<file path="src/rtl/hazard_control_unit.sv">
// Pipeline hazard controller: EX/MEM/WB operand forwarding, load-use stalls, branch flushes, saturating perf counters.
// Controls are combinational from FSM state and inputs; mem_wait freezes everything, including the FSM and counters.
module hazard_control_unit #(
   parameter int LOAD_USE_STALLS     = 1,
   parameter int BRANCH_FLUSH_CYCLES = 1,
   parameter int CNT_W               = 16
) (
   input  logic             clk,
   input  logic             reset,
   input  logic [3:0]       id_rn,
   input  logic [3:0]       id_rm,
   input  logic [3:0]       id_rd,
   input  logic             id_use_rn,
   input  logic             id_use_rm,
   input  logic             id_use_rd,
   input  logic [3:0]       ex_rd,
   input  logic             ex_rf_enable,
   input  logic             ex_load,
   input  logic [3:0]       mem_rd,
   input  logic             mem_rf_enable,
   input  logic [3:0]       wb_rd,
   input  logic             wb_rf_enable,
   input  logic             ex_branch_taken,
   input  logic             mem_wait,
   output logic             pc_enable,
   output logic             if_id_enable,
   output logic             if_id_flush,
   output logic             cu_mux_select,
   output logic             pipe_hold,
   output logic [1:0]       fwd_a_sel,
   output logic [1:0]       fwd_b_sel,
   output logic [1:0]       fwd_c_sel,
   output logic [CNT_W-1:0] stall_count,
   output logic [CNT_W-1:0] flush_count
);

   typedef enum logic [1:0] {RUN, LU_STALL, FLUSH} state_t;

   localparam logic [2:0] LU_RELOAD = 3'(LOAD_USE_STALLS - 1);
   localparam logic [2:0] BR_RELOAD = 3'(BRANCH_FLUSH_CYCLES - 1);

   state_t           state_q, state_d;
   logic [2:0]       remain_q, remain_d;
   logic [CNT_W-1:0] stall_cnt_q, stall_cnt_d;
   logic [CNT_W-1:0] flush_cnt_q, flush_cnt_d;
   logic             lu, do_stall, do_flush;

   // A loading EX instruction has no result yet, so it never forwards; priority falls to MEM/WB.
   function automatic logic [1:0] fwd_sel(input logic [3:0] src);
      logic [1:0] sel;
      sel = 2'b00;
      if (src != 4'd15) begin
         if (ex_rf_enable && !ex_load && ex_rd == src)  sel = 2'b01;
         else if (mem_rf_enable && mem_rd == src)       sel = 2'b10;
         else if (wb_rf_enable && wb_rd == src)         sel = 2'b11;
      end
      return sel;
   endfunction

   assign lu = ex_load & ex_rf_enable & (ex_rd != 4'd15) &
               ((id_use_rn & (id_rn == ex_rd)) |
                (id_use_rm & (id_rm == ex_rd)) |
                (id_use_rd & (id_rd == ex_rd)));

   always_comb begin
      state_d  = state_q;
      remain_d = remain_q;
      do_stall = 1'b0;
      do_flush = 1'b0;
      if (!mem_wait) begin
         case (state_q)
            LU_STALL: begin
               do_stall = 1'b1;
               remain_d = remain_q - 3'd1;
               if (remain_q == 3'd1) state_d = RUN;
            end
            FLUSH: begin
               do_flush = 1'b1;
               if (ex_branch_taken) begin
                  remain_d = BR_RELOAD;
               end else begin
                  remain_d = remain_q - 3'd1;
                  if (remain_q == 3'd1) state_d = RUN;
               end
            end
            default: begin
               // A branch makes the ID instruction wrong-path, so it wins over load-use.
               if (ex_branch_taken) begin
                  do_flush = 1'b1;
                  if (BRANCH_FLUSH_CYCLES > 1) begin
                     state_d  = FLUSH;
                     remain_d = BR_RELOAD;
                  end
               end else if (lu) begin
                  do_stall = 1'b1;
                  if (LOAD_USE_STALLS > 1) begin
                     state_d  = LU_STALL;
                     remain_d = LU_RELOAD;
                  end
               end
            end
         endcase
      end
      stall_cnt_d = stall_cnt_q;
      flush_cnt_d = flush_cnt_q;
      if (do_stall && stall_cnt_q != '1) stall_cnt_d = stall_cnt_q + CNT_W'(1);
      if (do_flush && flush_cnt_q != '1) flush_cnt_d = flush_cnt_q + CNT_W'(1);
   end

   always_comb begin
      if (!reset) begin
         pc_enable     = 1'b0;
         if_id_enable  = 1'b0;
         if_id_flush   = 1'b1;
         cu_mux_select = 1'b1;
         pipe_hold     = 1'b0;
         fwd_a_sel     = 2'b00;
         fwd_b_sel     = 2'b00;
         fwd_c_sel     = 2'b00;
      end else begin
         pc_enable     = !mem_wait && !do_stall;
         if_id_enable  = !mem_wait && !do_stall && !do_flush;
         if_id_flush   = do_flush;
         cu_mux_select = do_stall || do_flush;
         pipe_hold     = mem_wait;
         fwd_a_sel     = fwd_sel(id_rn);
         fwd_b_sel     = fwd_sel(id_rm);
         fwd_c_sel     = fwd_sel(id_rd);
      end
   end

   always_ff @(posedge clk or negedge reset) begin
      if (!reset) begin
         state_q     <= RUN;
         remain_q    <= 3'd0;
         stall_cnt_q <= '0;
         flush_cnt_q <= '0;
      end else begin
         state_q     <= state_d;
         remain_q    <= remain_d;
         stall_cnt_q <= stall_cnt_d;
         flush_cnt_q <= flush_cnt_d;
      end
   end

   assign stall_count = stall_cnt_q;
   assign flush_count = flush_cnt_q;

endmodule

</file>
<file path="config.mk">
export PLATFORM = asap7
export DESIGN_NAME = hazard_control_unit
export DESIGN_NICKNAME = d
export VERILOG_FILES = /design/src/rtl/hazard_control_unit.sv
export SDC_FILE = /design/constraint.sdc
export NUM_CORES = 1
export LEC_CHECK = 0
export BUFFER_PORTS_ARGS = -buffer_cell BUFx2_ASAP7_75t_R
export CAP_MARGIN = 10
export CORE_MARGIN = 1
export CORE_UTILIZATION = 45
export CORNER = BC
export DETAILED_ROUTE_END_ITERATION = 8
export PLACE_DENSITY_LB_ADDON = 0.1
export SYNTH_ARGS = -nofsm -noshare
export SYNTH_HDL_FRONTEND = slang
export SYNTH_SLANG_ARGS = --single-unit
</file>
<file path="constraint.sdc">
# times in ps, capacitances in fF
create_clock -name clk -period 583 [get_ports clk]
set_clock_uncertainty 5 [all_clocks]
set_input_delay 58.3 -clock clk [delete_from_list [all_inputs] [get_ports clk]]
set_output_delay 58.3 -clock clk [all_outputs]
set_load 1 [all_outputs]
</file>
==> summary.md <==
| Metric | Value |
|---|---|
| Status | `completed` |
| Area contributors post-synth | `DFFASRHQNx1 (34%), XNOR2x2 (13%), XOR2x2 (9.0%)` |
| CTS resizes | `0` |
| Mean post-synth cell area | `around 0.14 µm²` |
| CTS buffer count | `5` |
| Total track usage | `under 10%` |
| Max cap viols | `0` |
| First-pass GRT wire length | `1130 µm` |
| Top routing layer used | `M5` |
| Final Non-Filler Cells | `422` |
| TNS Setup | `0 ps` |
| Length of routed M4 wiring | `67 µm` |
| CP Launch Type | `input port` |
| Setup bufs post-CTS | `0` |
| Peak VDD IR | `approximately 1.4 mV` |
| Seq cells post-synth | `32` |
| Synth Warn # | `1` |
| Fraction of layout cells with a size suffix above 1 | `42.7%` |
| Synth top area share | `34.2%` |
| Final Max Tran Viols | `0` |
| Post-Syn Area | `about 35 µm²` |
| Post-DR vias/cell | `5.99` |
| Routed WL per cell | `~1.6 µm` |
| Total vias in the final route | `2526` |
| Area occupied by multi-input gates | `about 21 µm²` |
| Routed wire length | `694 µm` |
| Cts hold-fix bufs | `0` |
| Worst hold path class | `in -> async` |
| Port Buffer Count | `77` |
| Core ar. | `76.0 µm²` |
| Achievable frequency | `approximately 3500 MHz` |
| RSZ-0062 raised after global routing | `no` |
| Largest area contributor in the netlist | `DFFASRHQNx1` |
| Clk root buf | `BUFx2` |
| Final Wtd Congestion | `0.529` |
| Diode count | `0` |
| M3 wire len | `332 µm` |
| Slew HR | `65.8%` |
| Std cell rows | `32` |
| WS Path Type | `in -> out` |
| Initial core utilization | `a little under half` |
| Area Overhead vs Synth | `25.5%` |
| DRC viols | `0` |
| CTS clock-pin slew for the worst setup and hold paths | `around 23 ps` |
| Worst Hold Slack | `32.1 ps` |
| Critical Path AT | `221 ps` |
| Sink Count | `32` |
| Worst Tran Pin Value | `about 110 ps` |
| Final core utilization | `about 59%` |
| Post-synthesis sequential area ratio | `34.2%` |
| Die Area | `118 µm²` |
| Die X | `10.9 µm` |
| Post-route minimum period | `284 ps` |
| Endpoint class of the critical path | `output pin` |
| Buffer depth of the longest clock path | `2` |
| Detailed Routing Iterations Pass 1 | `2` |
| Pwr per Cell Area | `5660 mW/mm²` |
| Post-route ant nets | `0` |
| Wl on M2 | `~260 µm` |
| Asr flop ratio synth | `between 90% and 100%` |
| Synth unique cells | `31` |
| Critical-path maximum fanout | `18` |
| HPWL after DPL | `574 µm` |
| I/O pins | `between 70 and 80` |
| Final net count | `392` |
| Cell count after placement | `414` |
| CTS tree | `done` |
| Final period util | `48.7%` |
| Gate Count Post-Synth | `about 250` |
| Fillers | `roughly 460` |
| H-tree depth | `2` |
| CP Data Required Time | `520 ps` |
| Storage element area | `~12 µm²` |
| Final Hold Viols | `0` |
| Largest net degree at the start of global routing | `36` |
| Final setup violation count | `0` |
| Leak | `27.6 nW` |
| Main synth FF type | `DFFASRHQNx1` |
| Chip height | `roughly 11 µm` |
| GRT overflow | `0` |
| Worst-skew pair later-pin latency | `38 ps` |
| Drt initial violations | `between 60 and 70` |
| Vias in the first global route | `2444` |
[routing by layer]
| layer | GRT usage, % | vias to the layer above |
|---|---|---|
| M5 | 2.92 | 0 |
| M4 | 3.64 | 43 |
| M7 | 0 | - |
| M3 | 14.1 | 137 |
| M6 | 0 | 0 |
| M2 | 15.2 | 1345 |
| M1 | - | 1001 |
[logic make-up after synthesis]
group,count (synthesis),synth area share (%)
flip-flops,32,34.2
XOR/XNOR,59,27.1
AO/OA/AOI/OAI,16,6.29
other,1,0.123
AND/OR/NAND/NOR,92,25.6
buffers and inverters,46,6.66
[power by group]
group | internal (mW) | switching [mW]
Clock | 0.0261 | 0.0287
Combinational | 0.0542 | 0.0428
Sequential | 0.0855 | 0.0147
Total | 0.166 | 0.0862
[registers in the layout, indices dropped and copies added, names as in the netlist]
signal,count
flush_count,16
stall_count,16
[placed cells by master (no fill, tap or decap), types with 5 or more instances in the layout]
cell type	synthesis	routed
AND2x2	7	7
AND3x1	8	8
AND4x1	12	12
AND5x1	7	7
BUFx2	0	83
DFFASRHQNx1	32	32
INVx1	42	42
NAND2x1	5	5
NOR2x1	9	9
OR2x2	7	7
OR3x1	18	18
OR4x1	6	6
OR5x1	7	7
TIEHIx1	1	32
XNOR2x1	11	11
XNOR2x2	28	28
XOR2x2	20	20
[cell usage after synthesis, drive strengths merged, types with 2 or more instances]
master,number
AND2,7
AND3,9
AND4,12
AND5,7
AOI22,2
AOI221,2
BUF,4
DFFASRHQN,32
INV,42
NAND2,5
NOR2,9
NOR3,4
OA21,2
OAI21,4
OR2,7
OR3,18
OR4,6
OR5,7
XNOR2,39
XOR2,20
[worst max-delay path: stages]
cell	delay (ps)
BUFx2	15
XNOR2x2	23
AND5x1	31
OA31x2	43
NOR2x1	15
AND2x2	18
BUFx2	13
[stage by stage]
| step | area, µm² | worst slack [ps] | total power, mW |
|---|---|---|---|
| 2_1_floorplan | 36.8 | 337 | 0.169 |
| 3_3_place_gp | 43.8 | 301 | 0.199 |
| 3_5_place_dp | 43.8 | 300 | 0.200 |
| 4_1_cts | 44.5 | 300 | 0.254 |
| 5_1_grt | 44.5 | 294 | 0.262 |
| 6_report | 44.5 | 299 | 0.252 |
[final cells by class]
cell class,instances,share of cell area (%)
clock buffer,7,1.51
clock inverter,1,0.164
inverter,42,4.12
multi-input combinational,167,47.0
sequential,32,27.2
tap,64,4.19
tie,32,3.14
timing repair buffer,77,12.6
[path summary, 6_finish.rpt]
kind | from | endpoint | slack [ps] | cells past startpoint
worst max-delay path | ex_rd[3] | pc_enable | 299 | 7
worst min-delay path | reset | flush_count[13] | 32 | 1
worst max register to register | stall_count[1] | stall_count[10] | 344 | 5
worst min register to register | stall_count[15] | stall_count[15] | 35 | 1
max in group asynchronous | reset | stall_count[11] | 518 | 1
min in group clk | stall_count[15] | stall_count[15] | 35 | 1
Note: power is estimated with default switching activity, not from simulation.
